**config.mk**
```make
export PLATFORM = asap7
export DESIGN_NAME = buzzer_seq
export DESIGN_NICKNAME = d
export VERILOG_FILES = /design/src/rtl/buzzer_seq.sv
export SDC_FILE = /design/constraint.sdc
export NUM_CORES = 1
export LEC_CHECK = 0
export ABC_AREA = 1
export BUFFER_PORTS_ARGS = -buffer_cell BUFx2_ASAP7_75t_R
export CAP_MARGIN = 30
export CELL_PAD_IN_SITES_DETAIL_PLACEMENT = 0
export CELL_PAD_IN_SITES_GLOBAL_PLACEMENT = 2
export CORE_ASPECT_RATIO = 1.1
export CORE_MARGIN = 1
export CORE_UTILIZATION = 46
export CORNER = WC
export CTS_BUF_LIST = BUFx4_ASAP7_75t_R
export CTS_CLUSTER_DIAMETER = 15
export DETAILED_ROUTE_END_ITERATION = 12
export HOLD_SLACK_MARGIN = 12.0
export PLACE_DENSITY_LB_ADDON = 0.05
export SLEW_MARGIN = 25
export SYNTH_ARGS = -nofsm -noshare
export SYNTH_HDL_FRONTEND = slang
export SYNTH_SLANG_ARGS = --single-unit
```
**constraint.sdc**
```tcl
# times in ps, capacitances in fF
create_clock -name clk -period 1570 [get_ports clk]
set_input_delay 78.5 -clock clk [delete_from_list [all_inputs] [get_ports clk]]
set_output_delay 78.5 -clock clk [all_outputs]
set_load 1 [all_outputs]
```
**src/rtl/buzzer_seq.sv**
```systemverilog
// Buzzer tone/cadence sequencer: plays REPS bursts of a table-selected square wave
// separated by silent gaps, with busy/done handshake and abort.
module buzzer_seq #(
   parameter int unsigned CLK_HZ  = 100000000,
   parameter int unsigned N_TONES = 4,
   parameter int unsigned HP_W    = 20,
   parameter logic [N_TONES*HP_W-1:0] TONE_HALF =
      {20'd265000, 20'd165000, 20'd65000, 20'd35000},
   parameter int unsigned MS_W    = 10,
   parameter int unsigned REP_W   = 4,
   parameter int unsigned SEL_W   = (N_TONES > 1) ? $clog2(N_TONES) : 1
) (
   input  logic             clk,
   input  logic             rst,
   input  logic             start,
   input  logic             stop,
   input  logic [SEL_W-1:0] tone_sel,
   input  logic [MS_W-1:0]  on_ms,
   input  logic [MS_W-1:0]  off_ms,
   input  logic [REP_W-1:0] reps,
   output logic             busy,
   output logic             done,
   output logic             buzzer_out
);

   localparam int unsigned MS_DIV = CLK_HZ / 1000;
   localparam int unsigned PS_W   = $clog2(MS_DIV + 1);
   localparam logic [PS_W-1:0] PS_LAST = PS_W'(MS_DIV - 1);

   typedef enum logic [1:0] {S_IDLE, S_ON, S_OFF} state_t;

   state_t             state_q, state_d;
   logic [PS_W-1:0]    pre_q, pre_d;
   logic [MS_W-1:0]    ms_q, ms_d;
   logic [HP_W-1:0]    tcnt_q, tcnt_d;
   logic               buz_q, buz_d;
   logic               done_q, done_d;
   logic [HP_W-1:0]    half_q, half_d;
   logic [MS_W-1:0]    on_q, on_d;
   logic [MS_W-1:0]    off_q, off_d;
   logic [REP_W-1:0]   reps_q, reps_d;

   logic [HP_W-1:0]    sel_half;
   logic               sel_ok;
   logic               ms_tick;
   logic               restart;

   always_comb begin
      sel_half = '0;
      for (int unsigned i = 0; i < N_TONES; i++) begin
         if (32'(tone_sel) == i) sel_half = TONE_HALF[i*HP_W +: HP_W];
      end
      sel_ok = (32'(tone_sel) < N_TONES);
   end

   assign ms_tick = (pre_q == PS_LAST);

   always_comb begin
      state_d = state_q;
      pre_d   = pre_q;
      ms_d    = ms_q;
      tcnt_d  = tcnt_q;
      buz_d   = buz_q;
      done_d  = 1'b0;
      half_d  = half_q;
      on_d    = on_q;
      off_d   = off_q;
      reps_d  = reps_q;
      restart = 1'b0;

      if (state_q != S_IDLE) begin
         if (ms_tick) begin
            pre_d = '0;
            ms_d  = ms_q + MS_W'(1);
         end else begin
            pre_d = pre_q + PS_W'(1);
         end
      end

      unique case (state_q)
         S_IDLE: begin
            if (start && (reps != '0) && sel_ok) begin
               state_d = S_ON;
               restart = 1'b1;
               half_d  = sel_half;
               on_d    = (on_ms == '0) ? MS_W'(1) : on_ms;
               off_d   = off_ms;
               reps_d  = reps;
            end
         end
         S_ON: begin
            if (tcnt_q == half_q - HP_W'(1)) begin
               tcnt_d = '0;
               buz_d  = ~buz_q;
            end else begin
               tcnt_d = tcnt_q + HP_W'(1);
            end
            if (stop) begin
               state_d = S_IDLE;
               restart = 1'b1;
            end else if (ms_tick && (ms_q == on_q - MS_W'(1))) begin
               restart = 1'b1;
               if (reps_q == REP_W'(1)) begin
                  state_d = S_IDLE;
                  done_d  = 1'b1;
               end else begin
                  reps_d  = reps_q - REP_W'(1);
                  state_d = (off_q == '0) ? S_ON : S_OFF;
               end
            end
         end
         S_OFF: begin
            if (stop) begin
               state_d = S_IDLE;
               restart = 1'b1;
            end else if (ms_tick && (ms_q == off_q - MS_W'(1))) begin
               state_d = S_ON;
               restart = 1'b1;
            end
         end
         default: begin
            state_d = S_IDLE;
            restart = 1'b1;
         end
      endcase

      // Every state entry (including ON re-entry) starts timing and tone phase from zero.
      if (restart) begin
         pre_d  = '0;
         ms_d   = '0;
         tcnt_d = '0;
         buz_d  = 1'b0;
      end
   end

   always_ff @(posedge clk or negedge rst) begin
      if (!rst) begin
         state_q <= S_IDLE;
         pre_q   <= '0;
         ms_q    <= '0;
         tcnt_q  <= '0;
         buz_q   <= 1'b0;
         done_q  <= 1'b0;
         half_q  <= '0;
         on_q    <= '0;
         off_q   <= '0;
         reps_q  <= '0;
      end else begin
         state_q <= state_d;
         pre_q   <= pre_d;
         ms_q    <= ms_d;
         tcnt_q  <= tcnt_d;
         buz_q   <= buz_d;
         done_q  <= done_d;
         half_q  <= half_d;
         on_q    <= on_d;
         off_q   <= off_d;
         reps_q  <= reps_d;
      end
   end

   assign busy       = (state_q != S_IDLE);
   assign done       = done_q;
   assign buzzer_out = buz_q;

endmodule

```
==> impl_metrics.yaml, run 1 <==
status:
  outcome: "finished, final reports clean"
synth:
  ys_types: 33
  avgSynthCellArea_sq_um: 0.130
  syn_area_sq_um: 95.1
  synth_common_cells: "104 x NOR2x1, 103 x INVx1, 93 x NAND2x1"
  ys_seq_elements: 84
  yosysWarnings: 1
  ys.flop_type: "DFFASRHQNx1"
  netlist_top_cells_area: "DFFASRHQNx1 33%, NOR2x1 9.6%, XOR2x2 9.1%, NAND2x1 8.6%, INVx1 4.7%"
  synthCells: 731
  yosysTopAreaCellShare_pct: 33.5
  yosysMostFrequentCell: "NOR2x1"
  synth_top_area_cell: "DFFASRHQNx1"
  synth_seq_area_share_pct: 33.5
  async_flop_share_pct: 100
sta:
  fin_worst_skew_ps: 8.50
  tightest_slew_ps: 220
  setup_viol: 0
  rsz0062_at_grt: "false"
  fmax_mhz: 1270
  fin_crit_sh_pct: 50.1
  slew_viol_final: 0
  tns_ps: 0
  relSlewSlack_pct: 31.4
  min_period_ps: 787
  final_hold_viol_count: 0
grt:
  track_usage_pct: 8.24
  grt_overflow_total: 0
  grt_first_pass_wirelength_microns: 2850
  grt_pass1_vias: 5928
  grt_max_degree: 56
power_and_ir_drop:
  power_switching_uw: 118
  power_frac_seq_pct: 29.3
  p_per_area_mw_per_mm2: 2310
  p_sw_share_pct: 48.0
  finalPower_uw: 247
  p_int_uw: 127
  leakage_nw: 1000
  p_clk_share_pct: 12.5
  ir_drop_v: 0.000722
  combPwrFrac_pct: 58.3
finish:
  antenna_cells: 0
  areaGrowthSynthToFinish_pct: 12.1
  drive_gt1_share_pct: 21.0
  nFillCells: 1129
  final_cells: 980
  nNetsFinal: 895
worst_setup_path:
  crit_path_end_kind: "register"
  worst-setup-path-type: "register to register"
  reg2reg_depth: 15
  critPathBufInv: 2
  timing.critical_path.required_ps: 1644
  slowest_stage: "DFFASRHQNx1"
  r2r-end: "ms_q[0]"
  cp_top_family: "simple AND/OR/NAND/NOR gates"
  rr_startpoint: "on_q[1]"
  max_stage_delay_ps: 154
  path_max_fanout: 13
  cp_common_cell: "NOR2x1"
  ff2ff_setup_slack_ps: 783
  path_cells: "NAND2x2 > NOR3x2 > NAND3x2 > NOR2x1 > NOR2x1 > OAI21x1 > NAND2x1 > NAND2x1 > NOR3x1 > OAI21x1 > BUFx2 > BUFx6f > NAND2x1 > NOR2x1 > NOR2x1"
  startpoint_type: "register"
  critPathArrivalTime_ps: 861
clocking:
  clk_latency_ps: 99
  cts_hold_buffers: 21
  numCtsBuffers: 9
  post-cts-setup-buffers: 0
  cts-resized-gates: 0
  clkSinkCount: 84
  clk_pin_slew_ps: 44
  tritoncts: "built"
  htreeDepth: 3
  clockBufferDepth: 2
  cts_root_buffer: "BUFx4"
die:
  io_pins: 33
  die_w_microns: 15.7
  core_sq_um: 203
  dieArea_sq_um: 268
  initial_core_util_pct: 46.9
  rows: 55
  fp.dieH_microns: 17.1
detailed_routing:
  first_pass_iters: 3
  via_count: 6221
  viasPerCell: 6.35
  wirelength_microns: 1740
  wire_per_inst_microns: 1.77
  post-route-drc-count: 0
  ant_nets: 0
  drtIter0Drc: 107
worst_hold_path:
  min_from: "stop"
  worstHoldPathCells: 3
  hold_path_end: "done"
  hold_path_class: "primary input to register"
placed_design:
  port_buffers: 32
  dp_hpwl_microns: 1340
  place.gp.congestion: 0.581
  placed_cells: 938
run:
  maxCapViolCount: 0
[cells by family after synthesis]
logic type      Yosys count  share of synthesized area [%]
xor+xnor                 62                           10.5
simple gates            330                           34.6
other cells               1                         0.0460
flops                    84                           33.5
compound gates          126                           14.3
buf+inv                 128                           7.14
[worst max-delay path by stage]
stage / end / cells past startpoint / start
after floorplan: tcnt_q[18] / 13 / on_q[0]
after global placement: ms_q[0] / 13 / on_q[1]
after detailed placement: ms_q[0] / 14 / on_q[1]
after CTS: ms_q[0] / 14 / on_q[1]
after global routing: ms_q[0] / 15 / on_q[1]
final: ms_q[0] / 15 / on_q[1]
[sequential cells by signal (all words and copies together), names as in the netlist, 2 cells and up]
| name | count |
|---|---|
| tcnt_q | 20 |
| ms_q | 10 |
| reps_q | 4 |
| pre_q | 17 |
| state_q | 2 |
| half_q | 9 |
| on_q | 10 |
| off_q | 10 |
[per-stage QoR]
| step | hold slack [ps] | instance area, sq um | utilization [%] | worst slack [ps] |
|---|---|---|---|---|
| floorplan | 50.3 | 98.8 | - | 930 |
| global placement | 80.9 | 103 | 50.5 | 741 |
| detailed placement | 82.4 | 103 | 50.5 | 726 |
| CTS | 13.4 | 106 | 52.1 | 724 |
| global route | 14.7 | 107 | 52.6 | 743 |
| finish | 19.8 | 107 | 52.6 | 783 |
[layout make-up]
cell class / instances / area (sq um) / area share [%]
tie cells: 84 / 3.67 / 3.44
well taps: 110 / 3.21 / 3.01
repair buffers: 62 / 5.15 / 4.82
multi-input cells: 518 / 56.5 / 52.9
inverters: 106 / 4.68 / 4.39
flip-flops and latches: 84 / 31.8 / 29.8
clock buffers: 9 / 0.919 / 0.861
clock inverters: 7 / 0.744 / 0.697
[routing by layer]
layer,up-vias,global-route usage [%],wire [microns]
M2,3503,20.2,763
M4,23,1.77,84
M5,0,1.49,21
M1,2506,-,-
M6,0,0,0
M7,-,0,0
M3,189,16.7,870
[power groups by stage]
| stage | Combinational (mW) | Sequential (mW) | Clock, mW |
|---|---|---|---|
| 6_report | 0.144 | 0.0723 | 0.0308 |
| 3_5_place_dp | 0.140 | 0.0737 | 0 |
| 3_3_place_gp | 0.139 | 0.0734 | 0 |
| 4_1_cts | 0.141 | 0.0725 | 0.0315 |
| 2_1_floorplan | 0.136 | 0.0676 | 0 |
| 5_1_grt | 0.152 | 0.0737 | 0.0331 |
[layout by cell type (no fill, tap or decap), drive strengths merged]
master,instances
NAND2,101
DFFASRHQN,84
OR4,4
INV,113
OR2,2
XOR2,55
AOI22,1
OR3,15
AOI21,22
NOR2,106
AND2,14
NAND3,25
XNOR2,7
NOR3,14
TIEHI,84
AO31,1
AND3,38
OA22,2
AO21,47
OAI21,37
BUF,71
AND4,11
OA21,9
OAI22,7
[tightest hold or removal path, cell delays in order]
cell and delay, ps:
BUFx2 26, OR3x1 26, NOR2x1 15
Note: power is estimated with default switching activity, not from simulation.
==> run 2, diff against run 1 <==
--- a/config.mk
+++ b/config.mk
@@ -5,14 +5,14 @@
 export SDC_FILE = /design/constraint.sdc
 export NUM_CORES = 1
 export LEC_CHECK = 0
-export ABC_AREA = 1
+export ABC_AREA = 0
 export BUFFER_PORTS_ARGS = -buffer_cell BUFx2_ASAP7_75t_R
 export CAP_MARGIN = 30
 export CELL_PAD_IN_SITES_DETAIL_PLACEMENT = 0
 export CELL_PAD_IN_SITES_GLOBAL_PLACEMENT = 2
 export CORE_ASPECT_RATIO = 1.1
 export CORE_MARGIN = 1
-export CORE_UTILIZATION = 46
+export CORE_UTILIZATION = 43
 export CORNER = WC
 export CTS_BUF_LIST = BUFx4_ASAP7_75t_R
 export CTS_CLUSTER_DIAMETER = 15
==> constraint.sdc (replaced) <==
# times in ps, capacitances in fF
create_clock -name clk -period 799 [get_ports clk]
set_input_delay 39.95 -clock clk [delete_from_list [all_inputs] [get_ports clk]]
set_output_delay 39.95 -clock clk [all_outputs]
set_load 1 [all_outputs]
==> impl_metrics.yaml, run 2 <==
synth:
  synth_compound_area_share_pct: 17.4
  synthAdderAreaFrac_pct: 0.165
  netlist_top_cells_area: "DFFASRHQNx1 40%, XNOR2x2 6.0%, AO21x1 5.4%, AND3x1 5.0%, OR3x1 3.6%"
  yosysWarnings: 1
  synthCells: 563
  yosysTopAreaCellShare_pct: 39.9
  yosysMostFrequentCell: "DFFASRHQNx1"
  synth_common_cells: "84 x DFFASRHQNx1, 51 x INVx1, 49 x AO21x1"
  avgSynthCellArea_sq_um: 0.142
  synth_top_area_cell: "DFFASRHQNx1"
  ys_types: 43
  ys.flop_type: "DFFASRHQNx1"
  syn_area_sq_um: 79.7
  yosys.area_share.simple_pct: 27.2
  async_flop_share_pct: 100
  synth-xor-area-share_pct: 9.51
  synth_seq_area_share_pct: 39.9
  ys_seq_elements: 84
  synth_comb_area_leader: "simple AND/OR/NAND/NOR gates"
clocking:
  clk_latency_ps: 97
  clk_pin_slew_ps: 42
  clkSinkCount: 84
  cts_root_buffer: "BUFx4"
  htreeDepth: 3
  tritoncts: "built"
  numCtsBuffers: 9
  clockBufferDepth: 2
finish:
  final_cells: 822
  nNetsFinal: 743
  largest_reg_flops: 20
  antenna_cells: 0
  regMostFlops: "tcnt_q"
  areaGrowthSynthToFinish_pct: 15.6
  final_area_sq_um: 92.1
  drive_gt1_share_pct: 31.2
  top_regs: "tcnt_q (20), pre_q (17)"
  mostFrequentLayoutCells: "84 x DFFASRHQNx1, 84 x TIEHIx1, 80 x BUFx2"
die:
  fp.dieH_microns: 16.3
  die_w_microns: 15.0
  initial_core_util_pct: 44.0
  io_pins: 33
  core_sq_um: 181
  dieArea_sq_um: 244
  rows: 52
sta:
  fin_crit_sh_pct: 85.1
  fmax_mhz: 1470
  final_hold_viol_count: 0
  setup_viol: 0
  fin_worst_skew_ps: 7.31
  tns_ps: 0
  worst_slack_ps: 119
  tightest_slew_ps: 215
  slew_viol_final: 0
  hold_slack_ps: 19.7
  min_period_ps: 680
  relSlewSlack_pct: 33.0
  rsz0062_at_grt: "false"
placed_design:
  dp_hpwl_microns: 1210
  port_buffers: 32
  pre_cts_ws_ps: 126
  place.gp.congestion: 0.563
  place_area_sq_um: 86.7
  placed_cells: 757
worst_setup_path:
  path_cells: "AND4x1 > XNOR2x2 > OA211x2 > AND5x1 > AOI22x1 > AND3x1 > AND3x1 > AO221x1"
  path_max_fanout: 15
  rr_startpoint: "off_q[1]"
  reg2reg_depth: 8
  cp_top_family: "simple AND/OR/NAND/NOR gates"
  critPathArrivalTime_ps: 748
  max_stage_delay_ps: 128
  timing.critical_path.required_ps: 867
  r2r-end: "tcnt_q[5]"
  critPathBufInv: 0
  slowest_stage: "DFFASRHQNx1"
  crit_path_end_kind: "register"
  startpoint_type: "register"
  cp_common_cell: "AND3x1"
  worst-setup-path-type: "register to register"
  ff2ff_setup_slack_ps: 119
detailed_routing:
  post-route-drc-count: 0
  wire_per_inst_microns: 2.03
  via_count: 5696
  ant_nets: 0
  viasPerCell: 6.93
  drtIter0Drc: 111
  wirelength_microns: 1670
  first_pass_iters: 3
power_and_ir_drop:
  leakage_nw: 884
  p_per_area_mw_per_mm2: 4290
  ir_drop_v: 0.000947
grt:
  grt_pass1_vias: 5448
  grt_max_degree: 51
  track_usage_pct: 8.67
  grt_first_pass_wirelength_microns: 2700
  grt_overflow_total: 0
worst_hold_path:
  min_from: "on_ms[6]"
  worstHoldPathCells: 4
  hold_path_class: "primary input to register"
  hold_path_end: "on_q[6]"
status:
  outcome: "finished, final reports clean"
run:
  maxCapViolCount: 0
==> run 2: what timing repair did <==
action                                  4_1_cts  5_1_grt
endpoints found under the setup margin        0        0
hold endpoints to repair                     83        1
hold buffers                                 48        1
setup buffers                                 0        0
==> run 2: final cells by class <==
| cell class | instances | area [sq um] |
|---|---|---|
| tap | 104 | 3.03 |
| tie | 84 | 3.67 |
| sequential | 84 | 31.8 |
| clock inverter | 7 | 0.816 |
| clock buffer | 9 | 0.919 |
| timing repair buffer | 84 | 6.28 |
| fill | 1017 | 89.1 |
| inverter | 51 | 2.23 |
| multi-input combinational | 399 | 43.3 |
==> run 2: cells by family after synthesis <==
family          count (synthesis)
compound gates                125
xor+xnor                       47
fa+ha+maj                       1
buf+inv                        79
flops                          84
other cells                     1
simple gates                  226
==> run 2: power breakdown <==
part           internal (mW)  switching [mW]
combinational          0.101          0.0971
clock                 0.0196          0.0372
sequential             0.104          0.0360
==> run 2: metrics by stage <==
stage	total power [mW]	util [%]
2_1_floorplan	0.314	-
3_3_place_gp	0.335	47.8
3_5_place_dp	0.337	47.8
4_1_cts	0.397	50.8
5_1_grt	0.413	50.8
6_report	0.395	50.8
==> run 2: worst register-to-register path, stage by stage, from the launching register on <==
cell and delay, ps:
DFFASRHQNx1 128, AND4x1 76, XNOR2x2 61, OA211x2 55, AND5x1 41, AOI22x1 76
AND3x1 122, AND3x1 64, AO221x1 31
==> run 2: layer usage <==
layer / global-route usage, % / part of all wire [%] / up-vias / wire [microns]
M1: - / - / 2178 / -
M6: 0 / 0 / 0 / 0
M2: 18.5 / 38 / 3282 / 636
M5: 2.44 / 2.4 / 0 / 40
M7: 0 / 0 / - / 0
M3: 19.5 / 56 / 201 / 926
M4: 1.29 / 3.8 / 35 / 63
==> run 2: worst max-delay path by stage <==
stage / start / endpoint / slack, ps / cells after the start
floorplan: on_q[5] / tcnt_q[11] / 170 / 10
global placement: on_q[5] / tcnt_q[10] / 138 / 8
detailed placement: on_q[5] / tcnt_q[10] / 126 / 8
CTS: on_q[5] / tcnt_q[10] / 118 / 8
global route: off_q[1] / tcnt_q[5] / 98 / 8
finish: off_q[1] / tcnt_q[5] / 119 / 8
